==> src/rtl/bcd_keypad_ctrl.sv <==
// bcd_keypad_ctrl: debounced 10-key decimal keypad scanner with valid/ready digit port and BCD shift buffer.
// Optional KEYPAD_MULTI_REJECT_EN drops multi-key presses and pulses reject instead of emitting.
module bcd_keypad_ctrl #(
    parameter int DEBOUNCE_CYCLES = 4,
    parameter int NDIGITS = 4
) (
    input  logic                           clk,
    input  logic                           rst,
    input  logic                           enable,
    input  logic [9:0]                     keys,
    input  logic                           clear,
    output logic [3:0]                     digit,
    output logic                           digit_valid,
    input  logic                           digit_ready,
    output logic                           multi_key,
    output logic [4*NDIGITS-1:0]           digits,
    output logic [$clog2(NDIGITS+1)-1:0]   count,
    output logic                           full,
    output logic                           overflow
`ifdef KEYPAD_MULTI_REJECT_EN
    ,
    output logic                           reject
`endif
);
    localparam int CNTW = $clog2(DEBOUNCE_CYCLES + 1);
    localparam int CW = $clog2(NDIGITS + 1);
    localparam logic [CNTW-1:0] DC = CNTW'(DEBOUNCE_CYCLES);
    localparam logic [CW-1:0] NMAX = CW'(NDIGITS);

    typedef enum logic [1:0] {IDLE, DEBOUNCE, EMIT, RELEASE} state_t;

    state_t state, state_n;
    logic [CNTW-1:0] cnt, cnt_n, cnt_inc;
    logic [9:0] snap, snap_n, src;
    logic [3:0] enc, digit_n;
    logic dv_n, mk_n, multi, go, hs, rej_n;
    logic [4*NDIGITS+3:0] sh;

    assign hs = digit_valid & digit_ready;
    assign full = count == NMAX;
    assign cnt_inc = cnt + 1'b1;
    assign sh = {digits, digit};

    always_comb begin
        state_n = state;
        cnt_n = cnt;
        snap_n = snap;
        dv_n = digit_valid;
        digit_n = digit;
        mk_n = multi_key;
        rej_n = 1'b0;
        go = 1'b0;
        // DEBOUNCE_CYCLES==1 decides straight from IDLE, before snap is loaded
        src = state == IDLE ? keys : snap;
        multi = |(src & (src - 10'd1));
        enc = 4'd0;
        for (int i = 9; i >= 0; i--)
            if (src[i]) enc = 4'(i);
        case (state)
            IDLE:
                if (enable && keys != 10'd0) begin
                    snap_n = keys;
                    cnt_n = CNTW'(1);
                    if (DEBOUNCE_CYCLES == 1) go = 1'b1;
                    else state_n = DEBOUNCE;
                end
            DEBOUNCE:
                if (keys == snap) begin
                    cnt_n = cnt_inc;
                    go = cnt_inc == DC;
                end else begin
                    state_n = IDLE;
                    cnt_n = '0;
                end
            EMIT:
                if (hs) begin
                    dv_n = 1'b0;
                    cnt_n = '0;
                    state_n = RELEASE;
                end
            default:
                if (keys == 10'd0) begin
                    cnt_n = cnt_inc;
                    if (cnt_inc == DC) begin
                        state_n = IDLE;
                        cnt_n = '0;
                    end
                end else cnt_n = '0;
        endcase
        if (go) begin
`ifdef KEYPAD_MULTI_REJECT_EN
            if (multi) begin
                state_n = RELEASE;
                cnt_n = '0;
                rej_n = 1'b1;
            end else
`endif
            begin
                state_n = EMIT;
                dv_n = 1'b1;
                digit_n = enc;
                mk_n = multi;
            end
        end
    end

    always_ff @(posedge clk) begin
        if (rst) begin
            state <= IDLE;
            cnt <= '0;
            snap <= '0;
            digit <= '0;
            digit_valid <= 1'b0;
            multi_key <= 1'b0;
        end else begin
            state <= state_n;
            cnt <= cnt_n;
            snap <= snap_n;
            digit <= digit_n;
            digit_valid <= dv_n;
            multi_key <= mk_n;
        end
    end

`ifdef KEYPAD_MULTI_REJECT_EN
    always_ff @(posedge clk) begin
        if (rst) reject <= 1'b0;
        else reject <= rej_n;
    end
`endif

    // clear beats a same-cycle handshake: the digit is consumed but not stored
    always_ff @(posedge clk) begin
        if (rst || clear) begin
            digits <= '0;
            count <= '0;
            overflow <= 1'b0;
        end else if (hs) begin
            digits <= sh[4*NDIGITS-1:0];
            if (count < NMAX) count <= count + 1'b1;
            else overflow <= 1'b1;
        end
    end
endmodule

==> config.mk <==
export PLATFORM = asap7
export DESIGN_NAME = bcd_keypad_ctrl
export DESIGN_NICKNAME = d
export VERILOG_FILES = /design/src/rtl/bcd_keypad_ctrl.sv
export SDC_FILE = /design/constraint.sdc
export NUM_CORES = 1
export LEC_CHECK = 0
export CORE_MARGIN = 1.5
export CORE_UTILIZATION = 50
export CORNER = TC
export DETAILED_ROUTE_END_ITERATION = 12
export DONT_BUFFER_PORTS = 1
export PLACE_DENSITY = 0.68
export SETUP_SLACK_MARGIN = 50.0
export SLEW_MARGIN = 10
export SYNTH_ARGS = -nofsm -noshare
export SYNTH_HDL_FRONTEND = slang
export SYNTH_SLANG_ARGS = --single-unit
==> constraint.sdc <==
# times in ps, capacitances in fF
create_clock -name clk -period 530 [get_ports clk]
set_input_delay 0 -clock clk [delete_from_list [all_inputs] [get_ports clk]]
set_output_delay 0 -clock clk [all_outputs]
set_load 0.5 [all_outputs]
==> results of run 1 <==
-- registers in the layout, indices dropped and copies added, names as in the netlist --
| name | count |
|---|---|
| digits | 16 |
| snap | 10 |
| digit | 4 |
| cnt | 3 |
| count | 3 |
| state | 2 |
| digit_valid | 1 |
| multi_key | 1 |
| overflow | 1 |
-- final cells by class --
cell class / instances / area share, %
multi-input combinational: 190 / 50.7
sequential: 41 / 29.4
timing repair buffer: 48 / 8.61
tap: 62 / 4.45
inverter: 35 / 3.77
clock buffer: 6 / 1.97
clock inverter: 2 / 1.04
-- layout by cell type (no fill, tap or decap), drive strengths merged --
cell     count
AO21        36
OR2          5
OA211       29
NOR3         1
AO222        1
XOR2        10
MAJ          1
AO31         1
AOI211       2
AND2         8
DFFHQN      41
AO221        1
NAND2       23
OR3          5
AO32         1
INV         36
AND5         4
NAND3        4
OR4          3
OA21        11
XNOR2        1
AOI22        3
NOR2        16
AND3        13
AND4         6
CKINVDC      1
OA222        1
AOI21        3
BUF         54
OAI21        1
-- report_power, final --
group / switching, mW / internal (mW) / total [mW]
logic: 0.0181 / 0.0205 / 0.0386
clock network: 0.0362 / 0.0311 / 0.0673
registers: 0.00509 / 0.0934 / 0.0985
-- timing repair --
action | 4_1_cts | 5_1_grt
setup buffers | 0 | 0
hold buffers | 48 | 0
hold endpoints to repair | 41 | 0
-- logic make-up (layout without fill, tap and decap cells) --
logic type,Yosys count,after routing
AOI/OAI and AO/OA,90,90
buffers and inverters,57,91
and+or+nand+nor,88,88
xor gates and xnor gates,11,11
DFF,41,41
adders and majority gates,1,1
-- synth_stat cells (4+ instances only) --
cell type	number	area (um2)
BUFx6f	7	1.02
OA211x2	29	3.38
XOR2x2	4	0.642
OR2x2	5	0.437
AND4x1	6	0.612
NAND2x1	22	1.92
DFFHQNx1	41	12.0
OA21x2	11	1.12
OR3x1	5	0.437
AND3x1	12	1.05
NOR2x1	16	1.40
INVx1	35	1.53
BUFx2	11	0.802
XOR2x1	6	1.05
AO21x1	34	2.97
NAND3x1	4	0.642
AND2x2	8	0.700
-- final timing paths --
kind | slack [ps] | cells past startpoint | start | to
setup / recovery | 158 | 8 | state[0]$_SDFFE_PP0P_ | multi_key$_SDFFE_PP0P_
hold / removal | 2 | 5 | keys[6] | digit[1]$_SDFFE_PP0P_
setup reg to reg | 158 | 8 | state[0]$_SDFFE_PP0P_ | multi_key$_SDFFE_PP0P_
hold reg to reg | 73 | 2 | digits[10]$_SDFFE_PP0P_ | digits[14]$_SDFFE_PP0P_
-- stage by stage --
step | worst slack, ps | cell area (um2)
2_1_floorplan | 249 | 36.3
3_5_place_dp | 203 | 35.9
6_report | 158 | 40.6
5_1_grt | 150 | 40.6
3_3_place_gp | 208 | 35.9
4_1_cts | 167 | 40.6
-- worst max-delay path: cells and delay by family (launching register included) --
family / cells / cell delay [ps]
buffers and inverters: 2 / 40
and+or+nand+nor: 2 / 106
DFF: 1 / 95
AOI/OAI and AO/OA: 4 / 117
-- metal layers --
| metal | vias to the layer above | part of all wire (%) | track usage [%] |
|---|---|---|---|
| M1 | 1050 | - | - |
| M2 | 1449 | 40 | 15.9 |
| M3 | 135 | 46 | 13.1 |
| M4 | 38 | 9.2 | 2.41 |
| M5 | 0 | 4.9 | 2.27 |
| M6 | 0 | 0 | 0 |
| M7 | - | 0 | 0 |
==> impl_metrics.toml, run 1 <==
[outcome]
outcome = "complete, no violations"

[cells_and_area]
drive_gt1_share_pct = 38.5
nFillCells = 408
diodes = 0
syn_to_final_growth_pct = 11.8
fin_cells = 384
nets = 336
fin_util_pct = 57.2
multi_input_area_um2 = 20.6
seqCellArea_um2 = 12.0

[timing]
tns_ps = 0
maxSlewViolCount = 0
post-route-period-util_pct = 70.2
hold_violations = 0
timing.fmax_mhz = 2690
rsz0062_at_grt = "false"
min_period_ps = 372
holdWs_ps = 2.08
relSlewSlack_pct = 42.8
setup_violations = 0
skew_ps = 5.25
worstMarginPinSlew_ps = 183

[critical_path]
required_ps = 577
path_cells = "NAND2x2, NAND3x1, AOI22x1, AO32x1, OA211x2, BUFx2, AOI21x1, BUFx2"
cp-end-kind = "flip-flop"
path_class = "reg -> reg"
cp-start-kind = "flip-flop"
cp_common_cell = "BUFx2"
worstPathArrival_ps = 420
slowest_delay_ps = 95
cp_max_fo = 24
crit_slowest_cell = "DFFHQNx1"

[floorplanning]
die_area_um2 = 133
rows = 31
die_x_um = 11.5
coreArea_um2 = 71.0
die_h_um = 11.5
pin_count = 42
initial_core_util_pct = 51.2

[synth]
synth_nets = 303
synth-simple-area-share_pct = 24.3
synth_compound_area_share_pct = 26.9
synth_comb_area_leader = "compound AO/OA/AOI/OAI gates"
synth-seq-area-share_pct = 32.9
synthAdderAreaFrac_pct = 0.361
synth_flop_cell = "DFFHQNx1"
yosysUniqueCellTypes = 37
yosysWarnings = 1
ys_ff_latch = 41
syn_area_um2 = 36.3
synthArstFlopShare_pct = 0
synth-xor-area-share_pct = 5.09
synthCells = 288
syn_avg_cell_area_um2 = 0.126

[global_route]
grt_pass1_vias = 2526
overflow = 0
grt_pass1_wl_mm = 1.22
grt_usage_pct = 6.90
grt_max_degree = 25

[clocking]
clk_latency_ps = 58
cts.repair.resized = 0
cts_root_buf = "BUFx2"
clock_path_buffers = 2
clk_pin_slew_ps = 47
cts-buffers-inserted = 5
cts_tree = "built"
clock_sinks = 41
h-tree-depth = 2

[routing]
detail_route.wl_per_cell_um = 1.95
vias_per_cell = 6.96
drc = 0
drt_iter0_drc = 52
wl_um = 748
drtPass1Iterations = 3
drt-m2-wl_um = 299
dr_wl_m4_um = 69
antenna_left = 0
wl_m3_um = 343
vias = 2672

[pwr]
powerDensity_nw_per_um2 = 5030
total_power_mw = 0.204
irDropWorstVdd_uv = 1900
p_leak_nw = 34.9

[placement]
post-dp-hpwl_um = 484
placed_cells = 328
io_buffers = 0
gp_congestion = 0.536

[hold_path]
hold_path.class = "in -> reg"

[job]
cap_violations = 0
(Power assumes the default switching activity.)
==> run 2: changes to the inputs <==
--- a/config.mk
+++ b/config.mk
@@ -10,7 +10,7 @@
 export CORNER = TC
 export DETAILED_ROUTE_END_ITERATION = 12
 export DONT_BUFFER_PORTS = 1
-export PLACE_DENSITY = 0.68
+export PLACE_DENSITY = 0.7
 export SETUP_SLACK_MARGIN = 50.0
 export SLEW_MARGIN = 10
 export SYNTH_ARGS = -nofsm -noshare
==> constraint.sdc (replaced) <==
# times in ps, capacitances in fF
create_clock -name clk -period 318 [get_ports clk]
set_input_delay 0 -clock clk [delete_from_list [all_inputs] [get_ports clk]]
set_output_delay 0 -clock clk [all_outputs]
set_load 0.5 [all_outputs]
==> run 2 against run 1 <==
Effect of this change:
- sequential power up 61%
- register-to-register slack worse by 120 ps
- critical endpoint is now digit[3]$_SDFFE_PP0P_
- first-iteration DRC count up 75%
- power up 72%
- highest routed layer unchanged
==> impl_metrics.toml, run 2 (synthesis results as in run 1) <==
[clocking]
cts-buffers-inserted = 5
clk_latency_ps = 58
clock_path_buffers = 2
clk_pin_slew_ps = 47
cts_tree = "built"
h-tree-depth = 2
clock_sinks = 41
cts_root_buf = "BUFx2"

[routing]
drt_iter0_drc = 91
detail_route.wl_per_cell_um = 1.89
wl_m3_um = 372
vias = 2799
dr_wl_m4_um = 70
drt-m2-wl_um = 299
drtPass1Iterations = 2
drc = 0
vias_per_cell = 6.81
wl_um = 777
antenna_left = 0

[global_route]
grt_usage_pct = 7.05
overflow = 0
grt_max_degree = 21
grt_util_m2_pct = 15.5
grtUsagem3_pct = 14.4
grt_use_m4_pct = 2.20
grt_pass1_wl_mm = 1.25
gr-max-usage-layer = "M2"
grt_pass1_vias = 2632

[floorplanning]
die_x_um = 11.5
pin_count = 42
initial_core_util_pct = 51.2
coreArea_um2 = 71.0
rows = 31
die_h_um = 11.5
die_area_um2 = 133

[timing]
setup_violations = 0
timing.fmax_mhz = 3580
min_period_ps = 280
skew_ps = 7.23
post-route-period-util_pct = 87.9
tns_ps = 0
maxSlewViolCount = 0
rsz0062_at_grt = "true"
relSlewSlack_pct = 70.3
worstMarginPinSlew_ps = 95.0
hold_violations = 0

[cells_and_area]
drive_gt1_share_pct = 43.3
diodes = 0
final_cell_mix = "BUFx2 (49), DFFHQNx1 (40), INVx1 (35), AO21x1 (34), OA211x2 (29)"
syn_to_final_growth_pct = 18.3
reg.largest.list = "digits x16, snap x10, digit x4"
final_common_cell = "BUFx2"
largest_register_ff_count = 16
fin_util_pct = 60.6
regMostFlops = "digits"
nets = 363

[pwr]
power.net_switching_mw = 0.102
comb_power_share_pct = 22.6
p_leak_nw = 39.3
clockPowerShare_pct = 32.1
irDropWorstVdd_uv = 2360
powerDensity_nw_per_um2 = 8170
internal_power_mw = 0.249
sequentialPowerShare_pct = 45.3
swShare_pct = 29.0

[critical_path]
path_cells = "XOR2x2, AND4x1, AND5x2, AND3x4, AND5x2, OA21x2"
required_ps = 366
worstPathArrival_ps = 327
cp-end-kind = "flip-flop"
path_buf_inv = 0
slowest_delay_ps = 64
cp_max_fo = 5
path_class = "reg -> reg"
cp_top_family = "simple AND/OR/NAND/NOR gates"
cp-start-kind = "flip-flop"
crit_slowest_cell = "DFFHQNx1"
cp_common_cell = "AND5x2"

[job]
cap_violations = 0

[hold_path]
hold_path.class = "in -> reg"

[outcome]
outcome = "complete, no violations"

[placement]
io_buffers = 0
gp_congestion = 0.541
post-dp-hpwl_um = 516
## run 2: cell count changes in the layout (fill, tap and decap cells not counted), sizes merged
cell and delta:
BUF +26, CKINVDC -1, INV +1, NAND2 +1
## run 2: worst register-to-register path, delay by kind of cell, from the launching register on
family / cells / stage delay, ps
AO/OA/AOI/OAI: 1 / 21
XOR/XNOR: 1 / 39
flip-flops: 1 / 64
AND/OR/NAND/NOR: 4 / 145
## run 2: area by class of cell
cell class                      count  area, um2
Multi-Input combinational cell    191       20.7
Clock inverter                      2      0.233
Clock buffer                        6      0.802
Fill cell                         367       27.9
Timing Repair Buffer               74       5.98
Sequential cell                    41       12.0
Inverter                           35       1.53
Tap cell                           62       1.81
## run 2: worst paths after layout
path | from | endpoint | slack (ps) | cells after the start
setup / recovery | snap[9]$_SDFFE_PP0P_ | digit[3]$_SDFFE_PP0P_ | 38 | 6
hold / removal | keys[6] | snap[6]$_SDFFE_PP0P_ | 0.5 | 4
setup reg to reg | snap[9]$_SDFFE_PP0P_ | digit[3]$_SDFFE_PP0P_ | 38 | 6
hold reg to reg | multi_key$_SDFFE_PP0P_ | multi_key$_SDFFE_PP0P_ | 67 | 2
## run 2: timing repair
| action | in CTS | in global routing |
|---|---|---|
| gates resized for setup | 2 | 0 |
| pin swaps | 7 | 6 |
| setup buffers | 15 | 1 |
| hold endpoints to repair | 41 | 0 |
| endpoints found under the setup margin | 9 | 11 |
| cloned | 1 | 0 |
| hold buffers | 44 | 0 |
## run 2: metrics by stage
step                      hold WS, ps  power, mW  cells  worst slack, ps  area [um2]
after floorplan                  19.4      0.227    288             37.0        36.3
after global placement         -0.664      0.226    342             30.8        37.1
after detailed placement       -0.201      0.226    342             27.6        37.1
after CTS                       0.520      0.351    410             40.4        42.9
after global routing           0.0181      0.359    411             33.8        43.0
final                           0.478      0.351    411             38.5        43.0
## run 2: per-layer routing
layer  vias to the layer above  part of all wire, %
M2                        1515                   38
M7                           -                    0
M1                        1108                    -
M4                          34                  9.0
M6                           0                    0
M5                           0                  4.5
M3                         142                   48
## run 2: power groups by stage
stage | Clock [mW] | Sequential, mW | Combinational [mW]
CTS | 0.114 | 0.159 | 0.0779
global placement | 0 | 0.167 | 0.0590
global route | 0.117 | 0.160 | 0.0826
finish | 0.113 | 0.159 | 0.0793
floorplan | 0 | 0.167 | 0.0596
detailed placement | 0 | 0.167 | 0.0593
==> run 3: changes to the inputs <==
--- a/config.mk
+++ b/config.mk
@@ -6,11 +6,10 @@
 export NUM_CORES = 1
 export LEC_CHECK = 0
 export CORE_MARGIN = 1.5
-export CORE_UTILIZATION = 50
+export CORE_UTILIZATION = 40
 export CORNER = TC
 export DETAILED_ROUTE_END_ITERATION = 12
 export DONT_BUFFER_PORTS = 1
-export PLACE_DENSITY = 0.7
 export SETUP_SLACK_MARGIN = 50.0
 export SLEW_MARGIN = 10
 export SYNTH_ARGS = -nofsm -noshare
==> run 3 against run 2 <==
Effect of this change:
- first-iteration DRC count is 52% lower
- register-to-register slack about the same
- wire length rose by 2.3%
- flip-flop and latch count unchanged
- maximum frequency is 0.10% higher
- via count stayed put
- clock power about the same
- worst setup slack improved by 0.29 ps
- hold slack better by 1.9 ps
- global-route usage fell by 0.70 points
- combinational power down 3.8%
- critical endpoint unchanged
- highest routed layer unchanged
==> impl_metrics.toml, run 3 (synthesis results as in run 1) <==
[outcome]
outcome = "complete, no violations"

[routing]
wl_um = 795
detail_route.wl_per_cell_um = 1.92
drt_iter0_drc = 44
drc = 0
antenna_left = 0
drtPass1Iterations = 3
vias_per_cell = 6.78
vias = 2799

[pwr]
total_power_mw = 0.350
clockPowerShare_pct = 32.6
powerDensity_nw_per_um2 = 8140
comb_power_share_pct = 21.8
power.net_switching_mw = 0.102
p_leak_nw = 38.5
sequentialPowerShare_pct = 45.6
irDropWorstVdd_uv = 2440
internal_power_mw = 0.247
swShare_pct = 29.3

[placement]
post-dp-hpwl_um = 524
gp_congestion = 0.517
io_buffers = 0
dp_worst_setup_slack_ps = 27.3

[cells_and_area]
reg.largest.list = "digits x16, snap x10, digit x4"
drive_gt1_share_pct = 42.6
regMostFlops = "digits"
final_common_cell = "BUFx2"
nets = 359
multi_input_area_um2 = 20.7
diodes = 0
seqCellArea_um2 = 12.0
fin_util_pct = 49.2
final_cell_mix = "BUFx2 (50), DFFHQNx1 (41), INVx1 (35), AO21x1 (34), OA211x2 (29)"
largest_register_ff_count = 16
nFillCells = 448
syn_to_final_growth_pct = 18.1

[timing]
min_period_ps = 279
relSlewSlack_pct = 71.4
worstMarginPinSlew_ps = 91.5
rsz0062_at_grt = "true"
timing.fmax_mhz = 3580
finalWorstSetupSlack_ps = 38.8
skew_ps = 5.63
post-route-period-util_pct = 87.8
tns_ps = 0
maxSlewViolCount = 0
holdWs_ps = 2.35
setup_violations = 0
hold_violations = 0

[critical_path]
path_class = "reg -> reg"
r2r_cells = 6
cp-end-kind = "flip-flop"
cp_max_fo = 6
cp-start-kind = "flip-flop"
path_cells = "XOR2x2, AND4x1, AND5x2, AND3x4, AND5x2, OA21x2"
required_ps = 366
cp_common_cell = "AND5x2"
slowest_delay_ps = 64
worstPathArrival_ps = 327
crit_slowest_cell = "DFFHQNx1"

[floorplanning]
initial_core_util_pct = 41.7
die_h_um = 12.5
pin_count = 42
die_x_um = 12.5
die_area_um2 = 157
coreArea_um2 = 87.2
rows = 34

[clocking]
clk_latency_ps = 59
clk_pin_slew_ps = 46
clock_sinks = 41
cts_root_buf = "BUFx2"
cts-buffers-inserted = 5
h-tree-depth = 2
cts_tree = "built"
clock_path_buffers = 2

[global_route]
overflow = 0
grt_pass1_vias = 2604
grt_pass1_wl_mm = 1.29
grt_max_degree = 21
grt_usage_pct = 6.35

[hold_path]
hold_path.class = "in -> reg"
min_path_cells = 5

[job]
cap_violations = 0
## run 3: routing by layer
layer / GRT usage (%) / vias up / wire [um]
M6: 0 / 0 / 0
M7: 0 / - / 0
M1: - / 1096 / -
M4: 1.76 / 31 / 69
M3: 12.2 / 146 / 369
M2: 15.5 / 1526 / 326
M5: 1.44 / 0 / 30
## run 3: what timing repair did
item	4_1_cts	5_1_grt
endpoints found under the hold margin	41	0
resized for setup	1	1
hold buffers	45	0
pin swaps	3	1
cloned	0	0
endpoints found under the setup margin	9	12
setup buffers	11	1
## run 3: final timing paths
path	start	to	slack (ps)
worst max-delay path	snap[9]$_SDFFE_PP0P_	digit[3]$_SDFFE_PP0P_	39
worst min-delay path	keys[0]	digit[0]$_SDFFE_PP0P_	2
worst max register to register	snap[9]$_SDFFE_PP0P_	digit[3]$_SDFFE_PP0P_	39
worst min register to register	multi_key$_SDFFE_PP0P_	multi_key$_SDFFE_PP0P_	67
## run 3: metrics by stage
| step | cell area (um2) | std cells |
|---|---|---|
| floorplan | 36.3 | 288 |
| global placement | 37.3 | 348 |
| detailed placement | 37.3 | 348 |
| CTS | 42.8 | 412 |
| global route | 42.9 | 413 |
| finish | 42.9 | 413 |
## run 3: cell type report
| type | count | share of cell area [%] |
|---|---|---|
| clock buffers | 6 | 1.87 |
| well taps | 68 | 4.62 |
| clock inverters | 2 | 0.985 |
| multi-input cells | 190 | 48.1 |
| repair buffers | 71 | 13.0 |
| inverters | 35 | 3.57 |
| flip-flops and latches | 41 | 27.8 |
## run 3: worst max-delay path: cells and delay by family (launching register included)
kind	cells	cell delay (ps)
flops	1	64
compound gates	1	21
xor+xnor	1	38
simple gates	4	145
## run 3: power by group through the flow
stage / sequential (mW) / clock, mW / combinational, mW
2_1_floorplan: 0.167 / 0 / 0.0596
3_5_place_dp: 0.167 / 0 / 0.0589
4_1_cts: 0.159 / 0.116 / 0.0755
5_1_grt: 0.160 / 0.119 / 0.0798
3_3_place_gp: 0.167 / 0 / 0.0592
6_report: 0.159 / 0.114 / 0.0763
